<file path="src/rtl/bcd_disp_pkg.sv">
// Shared 7-segment constants and nibble decoder for the BCD display scanner.
// Patterns are active-high {g,f,e,d,c,b,a}; pin polarity is applied at the top level.
package bcd_disp_pkg;

  localparam logic [6:0] SEG_0    = 7'h3F;
  localparam logic [6:0] SEG_1    = 7'h06;
  localparam logic [6:0] SEG_2    = 7'h5B;
  localparam logic [6:0] SEG_3    = 7'h4F;
  localparam logic [6:0] SEG_4    = 7'h66;
  localparam logic [6:0] SEG_5    = 7'h6D;
  localparam logic [6:0] SEG_6    = 7'h7D;
  localparam logic [6:0] SEG_7    = 7'h07;
  localparam logic [6:0] SEG_8    = 7'h7F;
  localparam logic [6:0] SEG_9    = 7'h6F;
  localparam logic [6:0] SEG_DASH = 7'h40;

  // Non-decimal nibbles show a dash so upstream conversion faults are visible.
  function automatic logic [6:0] seg_decode(input logic [3:0] nibble);
    logic [6:0] pattern;
    case (nibble)
      4'd0:    pattern = SEG_0;
      4'd1:    pattern = SEG_1;
      4'd2:    pattern = SEG_2;
      4'd3:    pattern = SEG_3;
      4'd4:    pattern = SEG_4;
      4'd5:    pattern = SEG_5;
      4'd6:    pattern = SEG_6;
      4'd7:    pattern = SEG_7;
      4'd8:    pattern = SEG_8;
      4'd9:    pattern = SEG_9;
      default: pattern = SEG_DASH;
    endcase
    return pattern;
  endfunction

endpackage

</file>
<file path="src/rtl/bcd_to_seg7.sv">
// Combinational BCD nibble to active-high 7-segment pattern decoder.
module bcd_to_seg7
  import bcd_disp_pkg::*;
(
  input  logic [3:0] nibble_i,
  output logic [6:0] seg_o
);

  assign seg_o = seg_decode(nibble_i);

endmodule

</file>
<file path="src/rtl/bcd_display_scanner.sv">
// Time-multiplexed 7-segment scanner with frame-synchronous double buffering,
// leading-zero blanking and registered pin drivers.
module bcd_display_scanner
  import bcd_disp_pkg::*;
#(
  parameter int unsigned NUM_DIGITS = 9,
  parameter int unsigned PRESCALE   = 50000,
  parameter bit          BLANK_LZ   = 1'b1,
  parameter bit          ACTIVE_LOW = 1'b1
) (
  input  logic                    Clk,
  input  logic                    Reset,
  input  logic                    load,
  input  logic [4*NUM_DIGITS-1:0] digits,
  input  logic [NUM_DIGITS-1:0]   dp,
  output logic                    pending,
  output logic [NUM_DIGITS-1:0]   anode,
  output logic [6:0]              seg,
  output logic                    seg_dp,
  output logic                    frame_done
);

  localparam int unsigned   PW        = (PRESCALE > 1) ? $clog2(PRESCALE) : 1;
  localparam int unsigned   IW        = (NUM_DIGITS > 1) ? $clog2(NUM_DIGITS) : 1;
  localparam logic [PW-1:0] PRESC_MAX = PW'(PRESCALE - 1);
  localparam logic [IW-1:0] IDX_MAX   = IW'(NUM_DIGITS - 1);
  localparam bit            GAP_EN    = (PRESCALE >= 2);

  logic [PW-1:0]           presc_q, presc_d;
  logic [IW-1:0]           idx_q, idx_d;
  logic                    tick, wrap;
  logic [4*NUM_DIGITS-1:0] shadow_digits_q, shadow_digits_d;
  logic [NUM_DIGITS-1:0]   shadow_dp_q, shadow_dp_d;
  logic [4*NUM_DIGITS-1:0] active_digits_q, active_digits_d;
  logic [NUM_DIGITS-1:0]   active_dp_q, active_dp_d;
  logic                    pending_q, pending_d;
  logic [NUM_DIGITS-1:0]   blank;
  logic [3:0]              cur_nibble;
  logic                    cur_dp, cur_blank;
  logic [NUM_DIGITS-1:0]   anode_on;
  logic [6:0]              dec_seg, seg_on;
  logic [NUM_DIGITS-1:0]   anode_q, anode_d;
  logic [6:0]              seg_q, seg_d;
  logic                    seg_dp_q, seg_dp_d;
  logic                    frame_done_q, frame_done_d;

  // frame_done is registered one cycle early so it is high during the wrap cycle itself.
  always_comb begin
    tick    = (presc_q == PRESC_MAX);
    wrap    = tick && (idx_q == IDX_MAX);
    presc_d = tick ? '0 : presc_q + PW'(1);
    if (!tick) begin
      idx_d = idx_q;
    end else if (wrap) begin
      idx_d = '0;
    end else begin
      idx_d = idx_q + IW'(1);
    end
    frame_done_d = (presc_d == PRESC_MAX) && (idx_d == IDX_MAX);
  end

  // The commit takes the old shadow, so a load on the wrap cycle waits one more frame.
  always_comb begin
    shadow_digits_d = shadow_digits_q;
    shadow_dp_d     = shadow_dp_q;
    active_digits_d = active_digits_q;
    active_dp_d     = active_dp_q;
    pending_d       = pending_q;
    if (wrap && pending_q) begin
      active_digits_d = shadow_digits_q;
      active_dp_d     = shadow_dp_q;
      pending_d       = 1'b0;
    end
    if (load) begin
      shadow_digits_d = digits;
      shadow_dp_d     = dp;
      pending_d       = 1'b1;
    end
  end

  always_comb begin : blank_mask
    logic seen;
    seen  = 1'b0;
    blank = '0;
    for (int i = int'(NUM_DIGITS) - 1; i >= 0; i--) begin
      seen     = seen | (active_digits_q[4*i +: 4] != 4'd0);
      blank[i] = BLANK_LZ && (i != 0) && !seen;
    end
  end

  always_comb begin
    cur_nibble = '0;
    cur_dp     = 1'b0;
    cur_blank  = 1'b0;
    anode_on   = '0;
    for (int i = 0; i < int'(NUM_DIGITS); i++) begin
      if (idx_q == IW'(i)) begin
        cur_nibble  = active_digits_q[4*i +: 4];
        cur_dp      = active_dp_q[i];
        cur_blank   = blank[i];
        anode_on[i] = 1'b1;
      end
    end
  end

  bcd_to_seg7 u_dec (
    .nibble_i (cur_nibble),
    .seg_o    (dec_seg)
  );

  // First cycle of each slot keeps the anode dark to hide the segment transition.
  always_comb begin
    seg_on   = cur_blank ? 7'h00 : dec_seg;
    anode_d  = {NUM_DIGITS{ACTIVE_LOW}} ^
               ((GAP_EN && (presc_q == '0)) ? {NUM_DIGITS{1'b0}} : anode_on);
    seg_d    = {7{ACTIVE_LOW}} ^ seg_on;
    seg_dp_d = ACTIVE_LOW ^ cur_dp;
  end

  always_ff @(posedge Clk) begin
    if (Reset) begin
      presc_q         <= '0;
      idx_q           <= '0;
      shadow_digits_q <= '0;
      shadow_dp_q     <= '0;
      active_digits_q <= '0;
      active_dp_q     <= '0;
      pending_q       <= 1'b0;
      anode_q         <= {NUM_DIGITS{ACTIVE_LOW}};
      seg_q           <= {7{ACTIVE_LOW}};
      seg_dp_q        <= ACTIVE_LOW;
      frame_done_q    <= 1'b0;
    end else begin
      presc_q         <= presc_d;
      idx_q           <= idx_d;
      shadow_digits_q <= shadow_digits_d;
      shadow_dp_q     <= shadow_dp_d;
      active_digits_q <= active_digits_d;
      active_dp_q     <= active_dp_d;
      pending_q       <= pending_d;
      anode_q         <= anode_d;
      seg_q           <= seg_d;
      seg_dp_q        <= seg_dp_d;
      frame_done_q    <= frame_done_d;
    end
  end

  assign pending    = pending_q;
  assign anode      = anode_q;
  assign seg        = seg_q;
  assign seg_dp     = seg_dp_q;
  assign frame_done = frame_done_q;

endmodule

</file>
<file path="config.mk">
export PLATFORM = asap7
export DESIGN_NAME = bcd_display_scanner
export DESIGN_NICKNAME = d
export VERILOG_FILES = /design/src/rtl/bcd_disp_pkg.sv /design/src/rtl/bcd_to_seg7.sv /design/src/rtl/bcd_display_scanner.sv
export SDC_FILE = /design/constraint.sdc
export NUM_CORES = 1
export LEC_CHECK = 0
export ABC_CLOCK_PERIOD_IN_PS = 440
export CAP_MARGIN = 20
export CORE_AREA = 2 2 11.7 16.7
export CORNER = TC
export CTS_CLUSTER_SIZE = 24
export DETAILED_ROUTE_END_ITERATION = 6
export DIE_AREA = 0 0 13.7 18.7
export DONT_BUFFER_PORTS = 1
export PLACE_DENSITY = 0.87
export SLEW_MARGIN = 10
export SYNTH_ARGS = -nofsm -noshare
export SYNTH_HDL_FRONTEND = slang
export SYNTH_SLANG_ARGS = --single-unit
</file>
<file path="constraint.sdc">
# times in ps, capacitances in fF
create_clock -name Clk -period 440 [get_ports Clk]
set_clock_uncertainty 15 [all_clocks]
set_input_delay 22 -clock Clk [delete_from_list [all_inputs] [get_ports Clk]]
set_output_delay 22 -clock Clk [all_outputs]
set_load 0.5 [all_outputs]
</file>
==> flow_metrics.env, run 1 <==
export IMPL_synth_top_area_share_pct=46.2
export IMPL_antenna_cells=0
export IMPL_path_class="register to register"
export IMPL_ys_seq_area_share_pct=46.2
export IMPL_arrival_ps=470
export IMPL_worstMarginPinSlew_ps=233
export IMPL_netlist_area_um2=81.4
export IMPL_synth_area_leader_cell="DFFHQNx1"
export IMPL_grt_overflow=0
export IMPL_vdd_drop_max_mv=4.80
export IMPL_numCtsBuffers=17
export IMPL_rsz0062_at_grt="no"
export IMPL_synth_ff_type="DFFHQNx1"
export IMPL_drv_slew=0
export IMPL_wl_per_cell_um=2.03
export IMPL_row_count=53
export IMPL_num_vias=6432
export IMPL_critPathLaunchType="register"
export IMPL_required_ps=494
export IMPL_cap_violations=0
export IMPL_leakage_uw=0.101
export IMPL_synth_area_top_cells="DFFHQNx1 (46%), OA211x2 (13%), NAND2x1 (11%), INVx1 (4.1%), BUFx2 (3.6%)"
export IMPL_synth_nets=655
export IMPL_status="complete, no violations"
export IMPL_clock_latency_ps=86
export IMPL_crit_end="presc_q[15]"
export IMPL_tns_ps=0
export IMPL_num_io_pins=67
export IMPL_cts_clk_slew_worst_paths_ps=16
export IMPL_yosysWarnings=1
export IMPL_startpoint="presc_q[3]"
export IMPL_htree_levels=4
export IMPL_die_w_um=13.7
export IMPL_detail_route_antenna_nets=0
export IMPL_fin_util_pct=75.3
export IMPL_drive_above_1_share_pct=47.3
export IMPL_grt_max_degree=101
export IMPL_die_area_um2=256
export IMPL_drt_total_wl_mm=1.84
export IMPL_ys_ff_latch=129
export IMPL_start_util_pct=59.2
export IMPL_end_kind="register"
export IMPL_async_flop_share_pct=0
export IMPL_rr_endpoint="presc_q[15]"
export IMPL_root_buffer="BUFx4"
export IMPL_synthTopCellsByCount="DFFHQNx1 (129), NAND2x1 (106), OA211x2 (92)"
export IMPL_track_usage_pct=7.88
export IMPL_dp_hpwl_mm=1.07
export IMPL_route_detailed_drc=0
export IMPL_fin_crit_sh_pct=94.4
export IMPL_cts_sinks=129
export IMPL_grt_pass1_wl_mm=2.70
export IMPL_fin_crit_ps=415
export IMPL_reg2reg_slack_ps=25
export IMPL_drt_pass1_iterations=4
export IMPL_die_h_um=18.7
export IMPL_clock_path_buffers=2
export IMPL_core_area_um2=138
export IMPL_initialDrtViolationCount=249
export IMPL_r2r_start="presc_q[3]"
export IMPL_fill_cells=519
export IMPL_fmax_ghz=2.41
export IMPL_critPathMaxFanout=6
export IMPL_netlist_instances=607
export IMPL_layout_nets=836
export IMPL_final_setup_viol_count=0
export IMPL_drt_vias_per_instance=7.09
export IMPL_areaGrowthSynthToFinish_pct=27.3
export IMPL_worstHoldPathType="input pin to register"
export IMPL_power_density_mw_per_mm2=8450
export IMPL_ys_types=35
export IMPL_syn_area_per_cell_um2=0.134
export IMPL_slew_headroom_pct=27.2
export IMPL_tritoncts="done"
export IMPL_hold_viol=0
export IMPL_grt_pass1_vias=5769
export IMPL_io_buffers=0
export IMPL_reg2regPathDepth=7
export IMPL_synth_most_common_cell="DFFHQNx1"
export IMPL_gp_routability_congestion=0.606
## metal layers
layer,routed length (um),vias to the layer above,GRT usage (%)
M6,1,2,0.0234
M2,599,3451,14.8
M3,982,439,17.8
M7,4,-,0.179
M1,-,2461,-
M4,156,76,1.98
M5,92,3,3.39
## how the worst min path moves through the flow
| stage | start | to | slack, ps | cells after the start |
|---|---|---|---|---|
| after floorplan | Reset | anode[2] | 19 | 2 |
| after global placement | Reset | pending | 5 | 1 |
| after detailed placement | Reset | pending | 5 | 1 |
| after CTS | digits[5] | shadow_digits_q[5] | -28 | 3 |
| after global routing | digits[23] | shadow_digits_q[23] | 1 | 5 |
| final | digits[15] | shadow_digits_q[15] | 4 | 5 |
## area by class of cell
| type | count | area (um2) | area share (%) |
|---|---|---|---|
| Sequential cell | 129 | 37.6 | 36.3 |
| Multi-Input combinational cell | 361 | 37.5 | 36.2 |
| Timing Repair Buffer | 202 | 15.5 | 15.0 |
| Clock buffer | 27 | 5.99 | 5.78 |
| Inverter | 77 | 3.41 | 3.29 |
| Tap cell | 106 | 3.09 | 2.98 |
| Clock inverter | 5 | 0.496 | 0.478 |
## cell families after synthesis
| group | Yosys count | share of synthesized area (%) |
|---|---|---|
| buf+inv | 117 | 7.72 |
| simple gates | 215 | 24.4 |
| xor+xnor | 8 | 1.59 |
| flops | 129 | 46.2 |
| compound gates | 138 | 20.1 |
## what timing repair did
| action | in CTS | in global routing |
|---|---|---|
| gates resized for setup | 0 | 0 |
| endpoints found under the hold margin | 72 | 31 |
| hold buffers | 144 | 45 |
| setup buffers | 0 | 0 |
## stage by stage
| stage | cell area [um2] | instances | worst slack, ps | hold WS (ps) | total power, uW |
|---|---|---|---|---|---|
| 4_1_cts | 99.8 | 860 | 28.1 | -28.3 | 864 |
| 3_3_place_gp | 82.8 | 684 | 36.2 | 4.78 | 409 |
| 2_1_floorplan | 81.4 | 607 | 34.6 | 18.6 | 407 |
| 6_report | 104 | 907 | 24.7 | 4.24 | 876 |
| 3_5_place_dp | 82.8 | 684 | 30.0 | 5.06 | 410 |
| 5_1_grt | 104 | 907 | 20.1 | 1.22 | 890 |
## power by group
group	switching (uW)	internal [uW]
Clock	152	291
Combinational	26.1	40.4
Sequential	8.39	358
Total	186	690
## sequential cells by signal, summed over array words and instances (netlist names)
register         count
idx_q                4
active_digits_q     36
shadow_digits_q     36
anode                9
seg                  7
presc_q             16
shadow_dp_q          9
pending              1
seg_dp               1
active_dp_q          9
frame_done           1
## critical path: stages, from the launching register on
cell and delay [ps]:
DFFHQNx1 63, OR4x2 60, OR4x2 57, OR4x2 58
OR4x2 59, OR3x1 35, XOR2x2 35, AND2x4 18
## cell usage in the layout (no fill, tap or decap), types with 5 or more instances in the layout
| cell type | n |
|---|---|
| DFFHQNx1 | 129 |
| OA222x2 | 5 |
| OR3x1 | 17 |
| OA211x2 | 92 |
| NAND2x1 | 106 |
| OR4x1 | 5 |
| AO21x1 | 13 |
| INVx1 | 75 |
| AND4x1 | 19 |
| AND2x2 | 16 |
| BUFx3 | 8 |
| BUFx10 | 18 |
| OAI21x1 | 6 |
| BUFx2 | 189 |
| NOR2x1 | 10 |
| AND3x1 | 22 |
| OA21x2 | 7 |
(Power assumes the default switching activity.)
==> run 2, diff against run 1 <==
--- a/config.mk
+++ b/config.mk
@@ -5,13 +5,14 @@
 export SDC_FILE = /design/constraint.sdc
 export NUM_CORES = 1
 export LEC_CHECK = 0
-export ABC_CLOCK_PERIOD_IN_PS = 440
-export CAP_MARGIN = 20
-export CORE_AREA = 2 2 11.7 16.7
+export ABC_AREA = 1
+export ABC_CLOCK_PERIOD_IN_PS = 390
+export CAP_MARGIN = 5
+export CORE_AREA = 2 2 12.2 17.4
 export CORNER = TC
 export CTS_CLUSTER_SIZE = 24
 export DETAILED_ROUTE_END_ITERATION = 6
-export DIE_AREA = 0 0 13.7 18.7
+export DIE_AREA = 0 0 14.2 19.4
 export DONT_BUFFER_PORTS = 1
 export PLACE_DENSITY = 0.87
 export SLEW_MARGIN = 10
==> constraint.sdc (replaced) <==
# times in ps, capacitances in fF
create_clock -name Clk -period 390 [get_ports Clk]
set_clock_uncertainty 15 [all_clocks]
set_input_delay 19.5 -clock Clk [delete_from_list [all_inputs] [get_ports Clk]]
set_output_delay 19.5 -clock Clk [all_outputs]
set_load 0.5 [all_outputs]
==> run 2 against run 1 <==
- final area increased by 9.0%
- synthesized cell count is 15% higher
- worst setup slack worse by 8.2 ps
- core utilization fell by 1.4 points
- hold slack gained 3.4 ps
- routed wire length increased by 12%
- critical endpoint is now active_dp_q[4]
- largest cell class is now multi-input combinational cells
- largest power group unchanged
==> flow_metrics.env, run 2 <==
export IMPL_drt_vias_per_instance=6.73
export IMPL_seqCellArea_um2=37.6
export IMPL_row_count=56
export IMPL_critPathLaunchType="register"
export IMPL_wl_m3_mm=1.18
export IMPL_route_detailed_drc=0
export IMPL_cp_depth=8
export IMPL_drv_slew=0
export IMPL_critPathMaxFanout=55
export IMPL_crit_end="active_dp_q[4]"
export IMPL_synth_most_common_cell="DFFHQNx1"
export IMPL_critPathTopFamily="simple AND/OR/NAND/NOR gates"
export IMPL_htree_levels=4
export IMPL_leakage_uw=0.111
export IMPL_crit_chain="NOR2x2, NAND3x2, NOR3x1, INVx2, OR3x1, BUFx10, NAND2x1, OA211x2"
export IMPL_tns_ps=0
export IMPL_worstMarginPinSlew_ps=212
export IMPL_synth_area_top_cells="DFFHQNx1 (42%), OA21x2 (11%), OA211x2 (6.4%), INVx1 (6.0%), NAND2x1 (3.9%)"
export IMPL_cts_clk_slew_worst_paths_ps=14
export IMPL_multi_input_area_um2=42.6
export IMPL_die_h_um=19.4
export IMPL_clock_path_buffers=2
export IMPL_finalPower_uw=932
export IMPL_ys_ff_latch=129
export IMPL_power_density_mw_per_mm2=8250
export IMPL_num_io_pins=67
export IMPL_netlist_area_um2=89.7
export IMPL_cap_violations=0
export IMPL_reg2reg_slack_ps=17
export IMPL_arrival_ps=428
export IMPL_critPathMaxStageDelay_ps=72
export IMPL_fmax_ghz=2.68
export IMPL_crit_buf_inv=2
export IMPL_core_area_um2=153
export IMPL_slew_headroom_pct=33.8
export IMPL_drive_above_1_share_pct=51.0
export IMPL_synth_ff_type="DFFHQNx1"
export IMPL_synth_nets=749
export IMPL_layout_nets=967
export IMPL_drt_pass1_iterations=4
export IMPL_end_kind="register"
export IMPL_antenna_cells=0
export IMPL_post_cts_resized=0
export IMPL_ys_seq_area_share_pct=42.0
export IMPL_synth_top_area_share_pct=42.0
export IMPL_tritoncts="done"
export IMPL_track_usage_pct=8.49
export IMPL_num_vias=7016
export IMPL_fill_cells=613
export IMPL_detail_route_antenna_nets=0
export IMPL_status="complete, no violations"
export IMPL_grt_pass1_wl_mm=3.06
export IMPL_rr_endpoint="active_dp_q[4]"
export IMPL_yosysWarnings=1
export IMPL_start_util_pct=58.7
export IMPL_dp_hpwl_mm=1.22
export IMPL_hold_viol=0
export IMPL_cts_sinks=129
export IMPL_netlist_instances=701
export IMPL_reg2regPathDepth=8
export IMPL_path_class="register to register"
export IMPL_r2r_start="presc_q[1]"
export IMPL_wl_m4_um=158
export IMPL_worstHoldPathType="input pin to register"
export IMPL_gp_routability_congestion=0.605
export IMPL_layout_commonest_cell="BUFx2"
export IMPL_startpoint="presc_q[1]"
export IMPL_initialDrtViolationCount=250
export IMPL_grt_max_degree=56
export IMPL_final_setup_viol_count=0
export IMPL_cp_slowest_cell="DFFHQNx1"
export IMPL_die_w_um=14.2
export IMPL_io_buffers=0
export IMPL_m2_length_um=620
export IMPL_mostFrequentLayoutCells="BUFx2 (234), DFFHQNx1 (129), INVx1 (121)"
export IMPL_ys_types=40
export IMPL_rsz0062_at_grt="no"
export IMPL_die_area_um2=275
export IMPL_clock_latency_ps=85
export IMPL_drt_total_wl_mm=2.07
export IMPL_root_buffer="BUFx4"
export IMPL_synth_area_leader_cell="DFFHQNx1"
export IMPL_async_flop_share_pct=0
export IMPL_syn_area_per_cell_um2=0.128
export IMPL_grt_pass1_vias=6492
export IMPL_wl_per_cell_um=1.98
export IMPL_numCtsBuffers=17
export IMPL_synthTopCellsByCount="DFFHQNx1 (129), INVx1 (122), OA21x2 (100)"
export IMPL_grt_overflow=0
export IMPL_fin_crit_sh_pct=95.8
export IMPL_required_ps=445
export IMPL_fin_crit_ps=373
export IMPL_vdd_drop_max_mv=5.63
export IMPL_top_regs="active_digits_q (36), shadow_digits_q (36), presc_q (16)"
export IMPL_areaGrowthSynthToFinish_pct=26.0
## run 2: layout make-up
type / instances / area share [%]
Clock buffer: 26 / 4.43
Clock inverter: 5 / 0.374
Inverter: 134 / 5.41
Multi-Input combinational cell: 395 / 37.7
Sequential cell: 129 / 33.3
Tap cell: 112 / 2.89
Timing Repair Buffer: 242 / 15.9
## run 2: routing by layer
layer  vias up  track usage, %  share of wire, %
M6           2               0                 0
M3         457            19.5                57
M4          95            2.52               7.6
M2        3718            15.5                30
M1        2742               -                 -
M7           -           0.182              0.24
M5           2            3.12               4.7
## run 2: worst reg2reg max path, stage delays in order, from the launching register on
cell      delay [ps]
DFFHQNx1          72
NOR2x2            31
NAND3x2           26
NOR3x1            35
INVx2             21
OR3x1             37
BUFx10            33
NAND2x1           55
OA211x2           33
## run 2: per-stage QoR
| step | hold WS [ps] | utilization (%) | cells | setup WS (ps) | cell area (um2) |
|---|---|---|---|---|---|
| 6_report | 7.68 | 74.0 | 1043 | 16.5 | 113 |
| 5_1_grt | 6.60 | 74.0 | 1043 | 10.7 | 113 |
| 4_1_cts | -40.4 | 70.7 | 974 | 28.5 | 108 |
| 3_5_place_dp | 6.39 | 59.4 | 780 | 29.3 | 90.6 |
| 3_3_place_gp | 5.70 | 59.4 | 780 | 38.1 | 90.6 |
| 2_1_floorplan | 15.2 | - | 701 | 54.9 | 89.7 |
## run 2: kinds of logic (layout without fill, tap and decap cells)
family / after synthesis / count (layout) / share of synthesized area [%]
XOR/XNOR: 8 / 8 / 1.45
buffers and inverters: 177 / 407 / 10.5
flip-flops: 129 / 129 / 42.0
AND/OR/NAND/NOR: 161 / 161 / 19.0
AO/OA/AOI/OAI: 226 / 226 / 27.0
## run 2: power breakdown
| group | internal (uW) | leakage [uW] | switching, uW | total [uW] |
|---|---|---|---|---|
| combinational | 55.9 | 0.0744 | 39.5 | 95.5 |
| clock | 267 | 0.00787 | 160 | 427 |
| sequential | 404 | 0.0286 | 4.69 | 409 |
| total | 727 | 0.111 | 204 | 932 |
## run 2: how the worst min path moves through the flow
stage | endpoint | cells past startpoint | from | slack (ps)
after floorplan | shadow_digits_q[0] | 1 | digits[0] | 15
after global placement | idx_q[0] | 1 | Reset | 6
after detailed placement | idx_q[0] | 1 | Reset | 6
after CTS | shadow_digits_q[3] | 3 | digits[3] | -40
after global routing | presc_q[2] | 5 | Reset | 7
final | presc_q[2] | 5 | Reset | 8
## run 2: what timing repair did
item,CTS,global route
endpoints found under the hold margin,73,23
setup buffers,0,0
hold buffers,163,69
==> run 3, diff against run 2 <==
--- a/config.mk
+++ b/config.mk
@@ -8,13 +8,13 @@
 export ABC_AREA = 1
 export ABC_CLOCK_PERIOD_IN_PS = 390
 export CAP_MARGIN = 5
-export CORE_AREA = 2 2 12.2 17.4
+export CORE_AREA = 2 2 11.9 17
 export CORNER = TC
 export CTS_CLUSTER_SIZE = 24
 export DETAILED_ROUTE_END_ITERATION = 6
-export DIE_AREA = 0 0 14.2 19.4
+export DIE_AREA = 0 0 13.9 19
 export DONT_BUFFER_PORTS = 1
-export PLACE_DENSITY = 0.87
+export PLACE_DENSITY = 0.91
 export SLEW_MARGIN = 10
 export SYNTH_ARGS = -nofsm -noshare
 export SYNTH_HDL_FRONTEND = slang
==> run 3 against run 2 <==
- die area down 4.1%
- largest power group unchanged
- highest routed layer unchanged
- sequential power about the same
- routed wire length up 22%
- clock power up 20%
- sequential share of layout area down 0.25 points
- cell count down 0.48%
- core utilization up 5.4 points
- via count up 6.7%
- worst setup slack worse by 7.9 ps
- critical path depth up 1
- total power up 9.4%
==> flow_metrics.env, run 3 (same netlist as run 2, synthesis figures left out) <==
export IMPL_status="complete, no violations"
export IMPL_place_ws_ps=26.9
export IMPL_antenna_cells=0
export IMPL_fmax_ghz=2.62
export IMPL_placed_area_um2=90.3
export IMPL_core_area_um2=143
export IMPL_top_regs="active_digits_q (36), shadow_digits_q (36), presc_q (16)"
export IMPL_fin_area_um2=114
export IMPL_fin_crit_ps=381
export IMPL_layout_commonest_cell="BUFx2"
export IMPL_power_density_mw_per_mm2=8960
export IMPL_drt_total_wl_mm=2.53
export IMPL_required_ps=442
export IMPL_cap_violations=0
export IMPL_tns_ps=0
export IMPL_vdd_drop_max_mv=4.73
export IMPL_arrival_ps=433
export IMPL_row_count=54
export IMPL_r2r_start="idx_q[1]"
export IMPL_num_vias=7485
export IMPL_whs_path_depth=5
export IMPL_tritoncts="done"
export IMPL_critPathLaunchType="register"
export IMPL_hold_viol=0
export IMPL_drv_slew=0
export IMPL_htree_levels=4
export IMPL_drt_pass1_iterations=4
export IMPL_numCtsBuffers=17
export IMPL_die_w_um=13.9
export IMPL_initialDrtViolationCount=212
export IMPL_grt_pass1_wl_mm=3.20
export IMPL_slew_headroom_pct=33.0
export IMPL_path_class="register to register"
export IMPL_startpoint="idx_q[1]"
export IMPL_gp_routability_congestion=0.580
export IMPL_fin_ws_ps=8.56
export IMPL_route_detailed_drc=0
export IMPL_cts_setup_buffers=0
export IMPL_clock_latency_ps=87
export IMPL_areaGrowthSynthToFinish_pct=27.0
export IMPL_drt_vias_per_instance=7.21
export IMPL_mostFrequentLayoutCells="BUFx2 (232), DFFHQNx1 (129), INVx1 (121)"
export IMPL_leakage_uw=0.113
export IMPL_die_area_um2=264
export IMPL_worstMarginPinSlew_ps=214
export IMPL_cts_sinks=129
export IMPL_grt_max_degree=62
export IMPL_num_io_pins=67
export IMPL_dp_hpwl_mm=1.22
export IMPL_crit_end="seg[0]"
export IMPL_worstHoldPathType="input pin to register"
export IMPL_start_util_pct=62.6
export IMPL_finalPower_uw=1020
export IMPL_reg2reg_slack_ps=9
export IMPL_grt_pass1_vias=6495
export IMPL_track_usage_pct=9.26
export IMPL_layout_nets=965
export IMPL_reg2regPathDepth=9
export IMPL_grt_overflow=0
export IMPL_final_setup_viol_count=0
export IMPL_fill_cells=444
export IMPL_root_buffer="BUFx4"
export IMPL_cts_clk_slew_worst_paths_ps=15
export IMPL_wl_per_cell_um=2.43
export IMPL_io_buffers=0
export IMPL_die_h_um=19
export IMPL_end_kind="register"
export IMPL_detail_route_antenna_nets=0
export IMPL_hold_buffers=163
export IMPL_fin_crit_sh_pct=97.8
export IMPL_rr_endpoint="seg[0]"
export IMPL_clock_path_buffers=2
export IMPL_critPathMaxFanout=9
export IMPL_post_cts_resized=0
export IMPL_drive_above_1_share_pct=51.0
## run 3: worst min-delay path by stage
stage                          start                   to  slack, ps
after floorplan            digits[0]   shadow_digits_q[0]         15
after global placement         Reset             idx_q[0]          5
after detailed placement       Reset             idx_q[0]          5
after CTS                 digits[22]  shadow_digits_q[22]        -40
after global routing       digits[0]   shadow_digits_q[0]          7
final                          Reset           presc_q[2]         10
## run 3: layer usage
metal | track usage [%] | vias up | wire, um
M1 | - | 2738 | -
M2 | 16.4 | 3890 | 706
M3 | 21.5 | 698 | 1410
M4 | 2.33 | 155 | 236
M5 | 4.25 | 2 | 170
M6 | 0 | 2 | 0
M7 | 0 | - | 3
## run 3: per-stage QoR
stage	hold slack, ps	util [%]	std cells
after global routing	6.86	79.4	1038
after global placement	4.57	63.0	774
after floorplan	15.2	-	701
after CTS	-40.2	75.9	969
final	10.0	79.4	1038
after detailed placement	5.27	63.0	774
## run 3: where the power goes
group,internal [uW],leakage (uW),switching [uW]
combinational,55.6,0.0741,42.8
clock,336,0.00986,177
sequential,403,0.0286,5.31
total,794,0.113,225
## run 3: cell type report
cell class                 instances  area (um2)  area share, %
timing repair buffer             240        17.8           15.6
sequential                       129        37.6           33.0
multi-input combinational        395        42.6           37.4
tap                              108        3.15           2.77
clock buffer                      28        6.14           5.39
clock inverter                     4       0.437          0.384
inverter                         134        6.11           5.37
## run 3: worst max-delay path: stages, from the launching register on
cell      delay [ps]
DFFHQNx1          81
NAND2x2           42
NOR2x2            36
NAND2x1           24
OAI21x1           15
AOI221x1          19
AND4x1            52
AOI21x1           28
XOR2x1            35
OAI21x1           11
